===== config.mk =====
export PLATFORM = asap7
export DESIGN_NAME = sar_frame_sequencer_flat
export DESIGN_NICKNAME = d
export VERILOG_FILES = /design/src/rtl/sar_frame_sequencer_pkg.sv /design/src/rtl/sar_frame_sequencer_if.sv /design/src/rtl/sar_frame_sequencer_sample_hold_buf.sv /design/src/rtl/sar_frame_sequencer.sv /design/src/flat_wrapper.sv
export SDC_FILE = /design/constraint.sdc
export NUM_CORES = 1
export LEC_CHECK = 0
export BUFFER_PORTS_ARGS = -buffer_cell BUFx2_ASAP7_75t_R
export CORE_ASPECT_RATIO = 0.75
export CORE_MARGIN = 1
export CORE_UTILIZATION = 45
export CORNER = TC
export DETAILED_ROUTE_END_ITERATION = 6
export PLACE_DENSITY = 0.76
export SYNTH_ARGS = -nofsm -noshare
export SYNTH_HDL_FRONTEND = slang
export SYNTH_HIERARCHICAL = 1
export SYNTH_MINIMUM_KEEP_SIZE = 0
export SYNTH_SLANG_ARGS = --single-unit

===== constraint.sdc =====
# times in ps, capacitances in fF
create_clock -name clk -period 605 [get_ports clk]
set_clock_uncertainty 20 [all_clocks]
set_input_delay 30.25 -clock clk [delete_from_list [all_inputs] [get_ports clk]]
set_output_delay 30.25 -clock clk [all_outputs]
set_load 2 [all_outputs]

===== src/rtl/sar_frame_sequencer_pkg.sv =====
// Shared types and constants for the SAR frame sequencer.
package sar_pkg;

  localparam int SAR_W = 12;
  localparam logic [SAR_W-1:0] SAR_RESET_CODE = 12'h7FF;

  typedef enum logic [2:0] {
    IDLE,
    OUT,
    START,
    CONV,
    CAPTURE,
    WAIT
  } state_t;

endpackage


===== src/rtl/sar_frame_sequencer_if.sv =====
// Signal bundle between the frame sequencer (master) and the DSP / SAR / DAC /
// comparator environment (slave).
interface sar_frame_sequencer_if;
  import sar_pkg::*;

  logic             enable;
  logic [SAR_W-1:0] out_data;
  logic             out_valid;
  logic             out_ready;
  logic [SAR_W-1:0] dac_data;
  logic             sh_n;
  logic             sar_s;
  logic             sar_d;
  logic [SAR_W-1:0] sar_q;
  logic             sar_cc;
  logic             cmp_in;
  logic [SAR_W-1:0] adc_data;
  logic             adc_valid;
  logic             underrun;
  logic             conv_err;

  modport master (
    input  enable, out_data, out_valid, sar_q, sar_cc, cmp_in,
    output out_ready, dac_data, sh_n, sar_s, sar_d,
           adc_data, adc_valid, underrun, conv_err
  );

  modport slave (
    output enable, out_data, out_valid, sar_q, sar_cc, cmp_in,
    input  out_ready, dac_data, sh_n, sar_s, sar_d,
           adc_data, adc_valid, underrun, conv_err
  );

endinterface


===== src/rtl/sar_frame_sequencer_sample_hold_buf.sv =====
// One-entry valid/ready holding buffer for the next output sample; emptied by
// the frame-start pop strobe.
module sample_hold_buf
  import sar_pkg::*;
(
  input  logic             clk,
  input  logic             rst_n,
  input  logic [SAR_W-1:0] push_data,
  input  logic             push_valid,
  output logic             push_ready,
  input  logic             pop,
  output logic             full,
  output logic [SAR_W-1:0] data
);

  logic             full_reg;
  logic [SAR_W-1:0] data_reg;

  // A push can only happen while empty and a pop only matters while full, so a
  // push coinciding with a frame-start pop is never lost.
  always_ff @(posedge clk or negedge rst_n) begin
    if (!rst_n) begin
      full_reg <= 1'b0;
      data_reg <= '0;
    end else if (push_valid && !full_reg) begin
      full_reg <= 1'b1;
      data_reg <= push_data;
    end else if (pop) begin
      full_reg <= 1'b0;
    end
  end

  assign push_ready = !full_reg;
  assign full       = full_reg;
  assign data       = data_reg;

endmodule


===== src/rtl/sar_frame_sequencer.sv =====
// Frame sequencer: shows the output sample on the DAC, then lends the DAC to the
// SAR for one conversion per frame and captures the finished code.
module sar_frame_sequencer
  import sar_pkg::*;
#(
  parameter int FRAME_LEN    = 32,
  parameter int OUT_CYCLES   = 8,
  parameter int CONV_TIMEOUT = 16
) (
  input logic                   clk,
  input logic                   rst_n,
  sar_frame_sequencer_if.master bus
);

  localparam int FC_W = $clog2(FRAME_LEN);
  localparam int CC_W = $clog2(CONV_TIMEOUT + 1);
  localparam logic [FC_W-1:0] FC_LAST    = FC_W'(FRAME_LEN - 1);
  localparam logic [FC_W-1:0] FC_OUT_END = FC_W'(OUT_CYCLES - 1);
  localparam logic [CC_W-1:0] CC_LAST    = CC_W'(CONV_TIMEOUT - 1);

  state_t           state_reg;
  logic [FC_W-1:0]  fc_reg;
  logic [CC_W-1:0]  conv_cnt_reg;
  logic [SAR_W-1:0] out_reg;
  logic [SAR_W-1:0] adc_reg;
  logic             adc_valid_reg;
  logic             underrun_reg;
  logic             conv_err_reg;

  logic             frame_load;
  logic             buf_full;
  logic [SAR_W-1:0] buf_data;
  logic             sar_phase;

  assign frame_load = bus.enable &&
                      ((state_reg == IDLE) || ((state_reg == WAIT) && (fc_reg == FC_LAST)));

  sample_hold_buf u_buf (
    .clk        (clk),
    .rst_n      (rst_n),
    .push_data  (bus.out_data),
    .push_valid (bus.out_valid),
    .push_ready (bus.out_ready),
    .pop        (frame_load),
    .full       (buf_full),
    .data       (buf_data)
  );

  always_ff @(posedge clk or negedge rst_n) begin
    if (!rst_n) begin
      state_reg     <= IDLE;
      fc_reg        <= '0;
      conv_cnt_reg  <= '0;
      out_reg       <= '0;
      adc_reg       <= '0;
      adc_valid_reg <= 1'b0;
      underrun_reg  <= 1'b0;
      conv_err_reg  <= 1'b0;
    end else begin
      adc_valid_reg <= 1'b0;
      underrun_reg  <= 1'b0;
      conv_err_reg  <= 1'b0;
      fc_reg <= ((state_reg == IDLE) || (fc_reg == FC_LAST)) ? '0 : fc_reg + FC_W'(1);

      if (frame_load) begin
        state_reg <= OUT;
        if (buf_full) out_reg <= buf_data;
        else          underrun_reg <= 1'b1;
      end else begin
        case (state_reg)
          IDLE: state_reg <= IDLE;
          OUT:  if (fc_reg == FC_OUT_END) state_reg <= START;
          START: begin
            state_reg    <= CONV;
            conv_cnt_reg <= '0;
          end
          // The code is taken on the way into CAPTURE so adc_valid lines up with it.
          CONV: begin
            if (!bus.sar_cc) begin
              state_reg     <= CAPTURE;
              adc_reg       <= bus.sar_q;
              adc_valid_reg <= 1'b1;
            end else if (conv_cnt_reg == CC_LAST) begin
              state_reg    <= WAIT;
              conv_err_reg <= 1'b1;
            end else begin
              conv_cnt_reg <= conv_cnt_reg + CC_W'(1);
            end
          end
          CAPTURE: state_reg <= WAIT;
          WAIT:    if (fc_reg == FC_LAST) state_reg <= IDLE;
          default: state_reg <= IDLE;
        endcase
      end
    end
  end

  // The SAR loop needs trial codes on the DAC in the same cycle they appear.
  assign sar_phase     = (state_reg == START) || (state_reg == CONV);
  assign bus.dac_data  = sar_phase ? bus.sar_q : out_reg;
  assign bus.sh_n      = !sar_phase;
  assign bus.sar_s     = (state_reg == CONV);
  assign bus.sar_d     = (state_reg == CONV) && bus.cmp_in;
  assign bus.adc_data  = adc_reg;
  assign bus.adc_valid = adc_valid_reg;
  assign bus.underrun  = underrun_reg;
  assign bus.conv_err  = conv_err_reg;

endmodule

===== src/flat_wrapper.sv =====
// flat-port wrapper written by rule: the top's interface ports become plain ports
module sar_frame_sequencer_flat import sar_pkg::*;
#(
  parameter int FRAME_LEN    = 32,
  parameter int OUT_CYCLES   = 8,
  parameter int CONV_TIMEOUT = 16
)
  (clk, rst_n, bus_enable, bus_out_data, bus_out_valid, bus_sar_q, bus_sar_cc, bus_cmp_in, bus_out_ready, bus_dac_data, bus_sh_n, bus_sar_s, bus_sar_d, bus_adc_data, bus_adc_valid, bus_underrun, bus_conv_err);
  sar_frame_sequencer_if bus_i ();
  input logic clk;
  input logic rst_n;
  input wire logic [$bits(bus_i.enable)-1:0] bus_enable;
  input wire logic [$bits(bus_i.out_data)-1:0] bus_out_data;
  input wire logic [$bits(bus_i.out_valid)-1:0] bus_out_valid;
  input wire logic [$bits(bus_i.sar_q)-1:0] bus_sar_q;
  input wire logic [$bits(bus_i.sar_cc)-1:0] bus_sar_cc;
  input wire logic [$bits(bus_i.cmp_in)-1:0] bus_cmp_in;
  output wire logic [$bits(bus_i.out_ready)-1:0] bus_out_ready;
  output wire logic [$bits(bus_i.dac_data)-1:0] bus_dac_data;
  output wire logic [$bits(bus_i.sh_n)-1:0] bus_sh_n;
  output wire logic [$bits(bus_i.sar_s)-1:0] bus_sar_s;
  output wire logic [$bits(bus_i.sar_d)-1:0] bus_sar_d;
  output wire logic [$bits(bus_i.adc_data)-1:0] bus_adc_data;
  output wire logic [$bits(bus_i.adc_valid)-1:0] bus_adc_valid;
  output wire logic [$bits(bus_i.underrun)-1:0] bus_underrun;
  output wire logic [$bits(bus_i.conv_err)-1:0] bus_conv_err;
  assign bus_i.enable = bus_enable;
  assign bus_i.out_data = bus_out_data;
  assign bus_i.out_valid = bus_out_valid;
  assign bus_i.sar_q = bus_sar_q;
  assign bus_i.sar_cc = bus_sar_cc;
  assign bus_i.cmp_in = bus_cmp_in;
  assign bus_out_ready = bus_i.out_ready;
  assign bus_dac_data = bus_i.dac_data;
  assign bus_sh_n = bus_i.sh_n;
  assign bus_sar_s = bus_i.sar_s;
  assign bus_sar_d = bus_i.sar_d;
  assign bus_adc_data = bus_i.adc_data;
  assign bus_adc_valid = bus_i.adc_valid;
  assign bus_underrun = bus_i.underrun;
  assign bus_conv_err = bus_i.conv_err;
  sar_frame_sequencer #(.FRAME_LEN(FRAME_LEN), .OUT_CYCLES(OUT_CYCLES), .CONV_TIMEOUT(CONV_TIMEOUT)) u_core (.clk(clk), .rst_n(rst_n), .bus(bus_i));
endmodule

==> results.sh, run 1 <==
export IMPL_status="finished clean"
export IMPL_clock_root_buffer="BUFx4"
export IMPL_synth_seq_cells=53
export IMPL_multi_input_area_um2=15.8
export IMPL_yosys_top_cells_count="DFFASRHQNx1 (53), INVx1 (38), AO21x1 (27), NAND2x1 (18)"
export IMPL_crit_slowest_cell="DFFASRHQNx1"
export IMPL_cts_tree="built"
export IMPL_port_buffer_count=60
export IMPL_detail_route_antenna_nets=0
export IMPL_grt_usage=0.0699
export IMPL_combPwrFrac=0.482
export IMPL_vias_per_cell=5.95
export IMPL_start_util=0.469
export IMPL_fin_util=0.600
export IMPL_clock_sinks=53
export IMPL_p_sw_frac=0.396
export IMPL_dr_wl_m4_um=77
export IMPL_startpoint_type="register"
export IMPL_yosys_most_used_dff="DFFASRHQNx1"
export IMPL_worstPathArrival_ps=339
export IMPL_clock_latency_ps=58
export IMPL_regArea_um2=20.1
export IMPL_fin_nets=446
export IMPL_synth_top_area_frac=0.510
export IMPL_h_tree_depth=2
export IMPL_path_clk_slew_ps=28
export IMPL_min_delay_path_class="in2reg"
export IMPL_grt_pass1_vias=2598
export IMPL_slew_headroom=0.258
export IMPL_syn_inst=263
export IMPL_grt_overflow=0
export IMPL_routed_wl_m3_um=313
export IMPL_hold_violations=0
export IMPL_dr_pass1_iters=3
export IMPL_path_class="reg2out"
export IMPL_post_cts_resized=0
export IMPL_fmax_mhz=2570
export IMPL_design_die_area_um2=129
export IMPL_antenna_cells=0
export IMPL_grt_max_degree=54
export IMPL_vias=2824
export IMPL_fin_crit_sh=0.643
export IMPL_yosysSeqAreaShare=0.510
export IMPL_area_growth_pct=28.0
export IMPL_ios=61
export IMPL_peakVddDrop_v=0.00438
export IMPL_leakage_nw=31.6
export IMPL_drc=0
export IMPL_ys_async_sr_fraction=1.00
export IMPL_grt_pass1_wl_mm=1.19
export IMPL_cp_end_kind="output pin"
export IMPL_finalSetupTns_ps=0
export IMPL_cp_cell_sequence="INVx1, AND2x2, NOR2x1, AO21x1, BUFx2"
export IMPL_post_dp_hpwl_um=532
export IMPL_drive_above_1_share=0.381
export IMPL_die_h_um=10.1
export IMPL_fillerInstances=489
export IMPL_gp_congestion=0.584
export IMPL_fp_row_count=29
export IMPL_synthTopCellsByArea="DFFASRHQNx1 (51%), AO21x1 (6.0%), OAI22x1 (5.5%)"
export IMPL_post_synth_top_count_cell="DFFASRHQNx1"
export IMPL_tightest_slew_ps=238
export IMPL_core_area_um2=84.1
export IMPL_critPathRequiredTime_ps=555
export IMPL_clockBufferDepth=2
export IMPL_maxCapViolations=0
export IMPL_wl_per_cell_um=1.51
export IMPL_pwr_density_cell_mw_per_mm2=9910
export IMPL_yosysTopAreaCell="DFFASRHQNx1"
export IMPL_cts_buffers=5
export IMPL_seq_power_share=0.409
export IMPL_critPathMaxStageDelay_ps=84
export IMPL_cp_max_fo=31
export IMPL_m2Wirelength_um=299
export IMPL_die_w_um=12.8
export IMPL_drt_iter0_drc=72
export IMPL_period_needed_ps=389
export IMPL_rsz0062_at_grt="no"
export IMPL_syn_area_per_cell_um2=0.150
export IMPL_drv_slew=0
export IMPL_setup_viol_count_final=0
export IMPL_p_switching_w=0.000198
export IMPL_yosysUniqueCellTypes=30
export IMPL_yosys_warnings=34
export IMPL_clkPwrFrac=0.109
export IMPL_internal_power_w=0.000302
export IMPL_synth_area_um2=39.4
export IMPL_routed_wl_um=719
==> final cells by class <==
class,instances,area share
Clock buffer,7,0.0150
Clock inverter,1,0.00145
Sequential cell,53,0.398
Inverter,39,0.0341
Multi-Input combinational cell,154,0.312
Tie cell,53,0.0460
Timing Repair Buffer,110,0.159
Tap cell,58,0.0335
==> worst max-delay path: cells and delay by family (launching register included) <==
family                 cells  cell delay (ps)
AO/OA/AOI/OAI              1               27
flip-flops                 1               84
buffers and inverters      2               59
AND/OR/NAND/NOR            2              104
==> cell families after synthesis <==
kind of cell | count (synthesis) | share of synthesized area
XOR/XNOR | 2 | 0.00814
flip-flops | 53 | 0.510
AO/OA/AOI/OAI | 78 | 0.217
other | 2 | 0.00222
AND/OR/NAND/NOR | 74 | 0.175
buffers and inverters | 54 | 0.0884
==> final timing paths <==
check	from	endpoint	slack (ps)	cells past startpoint
worst min register to register	u_core/out_reg[2]$_DFFE_PN0P_	u_core/out_reg[2]$_DFFE_PN0P_	39	1
worst max register to register	u_core/state_reg[0]$_DFFE_PN0P_	u_core/u_buf/full$_DFFE_PN0P_	251	6
worst max-delay path	u_core/state_reg[1]$_DFFE_PN0P_	bus_dac_data[7]	216	5
min in group asynchronous	rst_n	u_core/bus.conv_err$_DFF_PN0_	6	2
max in group asynchronous	rst_n	u_core/u_buf/full$_DFFE_PN0P_	506	2
worst min-delay path	bus_out_data[10]	u_core/u_buf/data[10]$_DFFE_PN0P_	4	4
==> power by group through the flow <==
stage               clock (W)  sequential [W]  combinational (W)
floorplan                   0        0.000194           0.000210
detailed placement          0        0.000208           0.000236
global route        0.0000581        0.000208           0.000253
global placement            0        0.000207           0.000234
CTS                 0.0000553        0.000205           0.000242
finish              0.0000544        0.000205           0.000241
==> through the flow <==
| step | power [W] | hold WS [ps] | instance area, um2 | std cells | setup slack (ps) |
|---|---|---|---|---|---|
| final | 0.000500 | 3.61 | 50.4 | 475 | 216 |
| after global routing | 0.000519 | 1.04 | 50.4 | 475 | 206 |
| after CTS | 0.000502 | 2.46 | 50.4 | 475 | 219 |
| after detailed placement | 0.000445 | 35.1 | 46.0 | 418 | 263 |
| after global placement | 0.000441 | 35.0 | 46.0 | 418 | 267 |
| after floorplan | 0.000404 | -10.9 | 41.7 | 314 | 323 |
==> placed cells by master (no fill, tap or decap), drive strengths merged, types with 3 or more instances in the layout <==
master / count
OA21: 5
BUF: 117
INV: 40
AND2: 16
NAND2: 18
OR4: 4
AND3: 5
DFFASRHQN: 53
AOI21: 14
NAND3: 3
NOR2: 15
OAI22: 15
AO21: 37
OR3: 6
OR2: 4
TIEHI: 53
==> per-layer routing <==
layer	global-route usage	vias up	part of all wire
M5	0.0217	0	0.040
M4	0.0231	27	0.11
M2	0.176	1515	0.42
M7	0	-	0
M1	-	1114	-
M3	0.124	168	0.44
M6	0	0	0
==> repair_timing <==
action,CTS,global route
endpoints found under the hold margin,44,0
hold buffers,49,0
setup buffers,0,0
Power figures use the tool's default switching activity.
==> run 2, diff against run 1 <==
Clock period 605 ps to 380 ps, I/O delays scaled along.
==> run 2 against run 1 <==
The run now ends with negative hold slack unresolved. Clock power is 53% higher. Via count is 5.9% higher. Die area stayed put. Utilization is 2.9 points higher. Total power is 68% higher. Count of clock-buffer cells in the layout is 2 lower. Final area is 4.8% higher. Worst setup slack worse by 190 ps. First-iteration DRC count is 18% lower. Flip-flop and latch count stayed put. Non-clock buffer count is 32 higher. Sequential power is 54% higher. Critical path type unchanged.
==> results.sh, run 2 (same netlist as run 1, synthesis figures left out) <==
export IMPL_path_clk_slew_ps=30
export IMPL_cts_tree="built"
export IMPL_post_dp_hpwl_um=529
export IMPL_slew_headroom=0.280
export IMPL_violations="negative hold slack"
export IMPL_routed_wl_um=730
export IMPL_pwr_density_cell_mw_per_mm2=15900
export IMPL_drive_above_1_share=0.425
export IMPL_maxCapViolations=0
export IMPL_regArea_um2=20.1
export IMPL_startpoint_type="register"
export IMPL_period_needed_ps=356
export IMPL_final_cells=507
export IMPL_tightest_slew_ps=230
export IMPL_wl_per_cell_um=1.44
export IMPL_fin_crit_sh=0.936
export IMPL_start_util=0.469
export IMPL_area_growth_pct=34.1
export IMPL_cts_buffers=5
export IMPL_fillerInstances=440
export IMPL_ios=61
export IMPL_grt_pass1_wl_mm=1.23
export IMPL_status="complete, but fails checks"
export IMPL_clock_root_buffer="BUFx4"
export IMPL_hold_violations=4
export IMPL_critPathMaxStageDelay_ps=73
export IMPL_fin_nets=478
export IMPL_cp_max_fo=19
export IMPL_critPathRequiredTime_ps=341
export IMPL_cp_cell_sequence="INVx1, AND2x2, BUFx6f, NOR2x1, AO21x1, BUFx2"
export IMPL_vias=2992
export IMPL_peakVddDrop_v=0.00693
export IMPL_drc=0
export IMPL_drt_iter0_drc=59
export IMPL_placedCellCount=422
export IMPL_clock_latency_ps=59
export IMPL_final_cell_mix="BUFx2 (136), DFFASRHQNx1 (53), TIEHIx1 (53)"
export IMPL_grt_overflow=0
export IMPL_drv_slew=0
export IMPL_fmax_mhz=2810
export IMPL_die_w_um=12.8
export IMPL_cp_end_kind="output pin"
export IMPL_leakage_nw=34.5
export IMPL_grt_usage=0.0711
export IMPL_worstPathArrival_ps=317
export IMPL_multi_input_area_um2=15.8
export IMPL_core_area_um2=84.1
export IMPL_rsz0062_at_grt="no"
export IMPL_clockBufferDepth=2
export IMPL_design_die_area_um2=129
export IMPL_antenna_cells=0
export IMPL_gp_congestion=0.570
export IMPL_grt_max_degree=54
export IMPL_detail_route_antenna_nets=0
export IMPL_min_delay_path_class="in2async"
export IMPL_path_class="reg2out"
export IMPL_h_tree_depth=2
export IMPL_setup_viol_count_final=0
export IMPL_clock_sinks=53
export IMPL_die_h_um=10.1
export IMPL_vias_per_cell=5.90
export IMPL_final_common_cell="BUFx2"
export IMPL_grt_pass1_vias=2818
export IMPL_timing_hold_ws_ps=-1.85
export IMPL_fp_row_count=29
export IMPL_finalSetupTns_ps=0
export IMPL_port_buffer_count=60
export IMPL_crit_slowest_cell="DFFASRHQNx1"
export IMPL_dr_pass1_iters=4
==> run 2: worst max-delay path: cells and delay by family, from the launching register on <==
kind	cells	cell delay [ps]
AND/OR/NAND/NOR	2	66
buffers and inverters	3	89
AO/OA/AOI/OAI	1	25
flip-flops	1	73
==> run 2: timing repair <==
item	4_1_cts	5_1_grt
endpoints found under the setup margin	0	1
hold buffers	76	0
resized for setup	0	0
endpoints found under the hold margin	85	0
setup buffers	0	1
==> run 2: cell type report <==
type,instances,share of cell area
flip-flops and latches,53,0.380
multi-input cells,154,0.298
repair buffers,142,0.199
tie cells,53,0.0439
inverters,39,0.0326
well taps,58,0.0320
clock buffers,5,0.00966
clock inverters,3,0.00497
==> run 2: path summary, 6_finish.rpt <==
path                                            startpoint                                to  slack, ps  cells past startpoint
max reg2reg                u_core/state_reg[0]$_DFFE_PN0P_     u_core/u_buf/full$_DFFE_PN0P_         59                      7
min                                                  rst_n     u_core/bus.conv_err$_DFF_PN0_         -2                      2
min in group clk                                bus_enable   u_core/state_reg[0]$_DFFE_PN0P_          1                      5
max in group asynchronous                            rst_n  u_core/u_buf/data[9]$_DFFE_PN0P_        297                      2
max                        u_core/state_reg[1]$_DFFE_PN0P_                  bus_dac_data[10]         24                      6
min reg2reg                  u_core/out_reg[9]$_DFFE_PN0P_     u_core/out_reg[9]$_DFFE_PN0P_         38                      1
==> run 2: stage by stage <==
stage / area, um2 / power (W) / util / hold WS, ps / setup slack, ps
global placement: 46.5 / 0.000708 / 0.552 / 23.8 / 73.8
global route: 52.9 / 0.000871 / 0.628 / 0.734 / 13.3
finish: 52.9 / 0.000840 / 0.628 / -1.85 / 24.3
CTS: 52.8 / 0.000840 / 0.627 / 0.879 / 10.4
floorplan: 41.7 / 0.000643 / - / -22.2 / 99.1
detailed placement: 46.5 / 0.000713 / 0.552 / 24.2 / 68.8
==> run 2: per-layer routing <==
layer	up-vias	wire [um]	track usage
M7	-	0	0
M3	178	331	0.131
M4	29	84	0.0231
M2	1607	288	0.174
M5	0	25	0.0214
M6	0	0	0
M1	1178	-	-
==> run 2: report_power, final <==
group / total (W) / leakage (nW) / switching [W] / internal, W
clock network: 0.0000832 / 0.904 / 0.0000550 / 0.0000282
logic: 0.000441 / 24.7 / 0.000213 / 0.000228
registers: 0.000316 / 8.80 / 0.0000625 / 0.000253
==> run 3, diff against run 2 <==
Clock period 380 ps to 350 ps, I/O delays scaled along.
==> run 3 against run 2 <==
The flow now finishes without violations. Via count increased by 1.6%. Flip-flop and latch count unchanged. Clock power rose by 35%. Sequential power increased by 7.6%. Final area rose by 0.86%. Hold slack gained 3.1 ps. First-iteration DRC count up 3.4%. Global-route usage rose by 0.39 points.
==> results.sh, run 3 (same netlist as run 1, synthesis figures left out) <==
export IMPL_status="finished clean"
export IMPL_grt_pass1_wl_mm=1.27
export IMPL_clock_latency_ps=58
export IMPL_design_die_area_um2=129
export IMPL_cp_num_cells=6
export IMPL_clock_sinks=53
export IMPL_final_common_cell="BUFx2"
export IMPL_maxCapViolations=0
export IMPL_fin_nets=480
export IMPL_antenna_cells=0
export IMPL_post_dp_hpwl_um=546
export IMPL_slew_headroom=0.220
export IMPL_routed_wl_m3_um=350
export IMPL_core_area_um2=84.1
export IMPL_path_class="reg2out"
export IMPL_path_clk_slew_ps=28
export IMPL_timing_hold_ws_ps=1.27
export IMPL_min_delay_path_class="in2reg"
export IMPL_grt_usage=0.0750
export IMPL_p_sw_frac=0.381
export IMPL_critPathRequiredTime_ps=313
export IMPL_critPathMaxStageDelay_ps=64
export IMPL_grt_overflow=0
export IMPL_seq_power_share=0.362
export IMPL_drc=0
export IMPL_clockBufferDepth=2
export IMPL_final_cell_mix="BUFx2 (137), DFFASRHQNx1 (53), TIEHIx1 (53)"
export IMPL_peakVddDrop_v=0.00772
export IMPL_cp_end_kind="output pin"
export IMPL_leakage_nw=35.1
export IMPL_finalSetupTns_ps=0
export IMPL_worstPathArrival_ps=297
export IMPL_rsz0062_at_grt="no"
export IMPL_gp_congestion=0.575
export IMPL_dr_wl_m4_um=83
export IMPL_drive_above_1_share=0.428
export IMPL_dr_pass1_iters=4
export IMPL_topRoutingLayerUsed="M5"
export IMPL_setup_viol_count_final=0
export IMPL_wl_per_cell_um=1.51
export IMPL_start_util=0.469
export IMPL_cts_tree="built"
export IMPL_detail_route_antenna_nets=0
export IMPL_p_switching_w=0.000357
export IMPL_grt_max_degree=53
export IMPL_vias=3040
export IMPL_min_path_cells=6
export IMPL_m2Wirelength_um=307
export IMPL_routed_wl_um=768
export IMPL_period_needed_ps=334
export IMPL_critical_path_buf_inv_count=3
export IMPL_h_tree_depth=2
export IMPL_cp_max_fo=22
export IMPL_hold_violations=0
export IMPL_vias_per_cell=5.97
export IMPL_die_w_um=12.8
export IMPL_tightest_slew_ps=250
export IMPL_clock_root_buffer="BUFx4"
export IMPL_port_buffer_count=60
export IMPL_cp_cell_sequence="INVx1, AND2x2, BUFx6f, NOR2x1, AO21x1, BUFx2"
export IMPL_r2r_cells=4
export IMPL_cpLargestDelayFamily="buffers and inverters"
export IMPL_crit_slowest_cell="DFFASRHQNx1"
export IMPL_fin_crit_sh=0.955
export IMPL_area_growth_pct=35.2
export IMPL_die_h_um=10.1
export IMPL_startpoint_type="register"
export IMPL_pwr_density_cell_mw_per_mm2=17600
export IMPL_fmax_mhz=2990
export IMPL_internal_power_w=0.000581
export IMPL_drv_slew=0
export IMPL_fillerInstances=439
export IMPL_ios=61
export IMPL_fp_row_count=29
export IMPL_combPwrFrac=0.519
export IMPL_clkPwrFrac=0.119
export IMPL_drt_iter0_drc=61
export IMPL_grt_pass1_vias=2801
export IMPL_cts_buffers=5
## run 3: stage by stage
| step | worst slack (ps) | utilization | std cells | total power, W | instance area [um2] |
|---|---|---|---|---|---|
| 2_1_floorplan | 69.1 | - | 314 | 0.000698 | 41.7 |
| 3_3_place_gp | 65.6 | 0.552 | 423 | 0.000770 | 46.5 |
| 3_5_place_dp | 62.4 | 0.552 | 423 | 0.000777 | 46.5 |
| 4_1_cts | 8.03 | 0.633 | 509 | 0.000938 | 53.3 |
| 5_1_grt | 4.63 | 0.634 | 509 | 0.000974 | 53.3 |
| 6_report | 15.8 | 0.634 | 509 | 0.000939 | 53.3 |
## run 3: worst reg2reg max path: cells and delay by family (launching register included)
family | cells | stage delay [ps]
DFF | 1 | 98
and+or+nand+nor | 2 | 124
AOI/OAI and AO/OA | 2 | 47
## run 3: power groups by stage
stage                     Sequential, W  Clock, W  Combinational (W)
after floorplan                0.000336         0           0.000363
after global placement         0.000347         0           0.000423
after detailed placement       0.000349         0           0.000428
after CTS                      0.000340  0.000113           0.000486
after global routing           0.000345  0.000117           0.000512
final                          0.000340  0.000112           0.000487
## run 3: layout make-up
type / instances / area (um2) / area share
inverters: 39 / 1.72 / 0.0323
repair buffers: 144 / 10.7 / 0.200
flip-flops and latches: 53 / 20.1 / 0.377
well taps: 58 / 1.69 / 0.0317
multi-input cells: 154 / 15.8 / 0.296
tie cells: 53 / 2.32 / 0.0435
clock buffers: 8 / 1.06 / 0.0200
## run 3: metal layers
layer  vias up  track usage
M1        1182            -
M2        1636        0.182
M3         193        0.141
M4          29       0.0221
M5           0       0.0237
M6           0            0
M7           -            0
## run 3: repair_timing
item,CTS,global route
setup buffers,1,0
gates resized for setup,1,2
endpoints found under the setup margin,12,7
endpoints found under the hold margin,86,0
hold buffers,77,0
## run 3: final timing paths
check                                                       to  slack, ps                            start
setup reg to reg                 u_core/out_reg[5]$_DFFE_PN0P_         54  u_core/state_reg[0]$_DFFE_PN0P_
max in group asynchronous  u_core/bus.adc_data[11]$_DFFE_PN0P_        216                            rst_n
hold reg to reg                  u_core/out_reg[6]$_DFFE_PN0P_         38    u_core/out_reg[6]$_DFFE_PN0P_
min in group asynchronous   u_core/bus.adc_data[1]$_DFFE_PN0P_          4                            rst_n
setup / recovery                               bus_dac_data[0]         16  u_core/state_reg[1]$_DFFE_PN0P_
hold / removal                   u_core/u_buf/full$_DFFE_PN0P_          1                       bus_enable
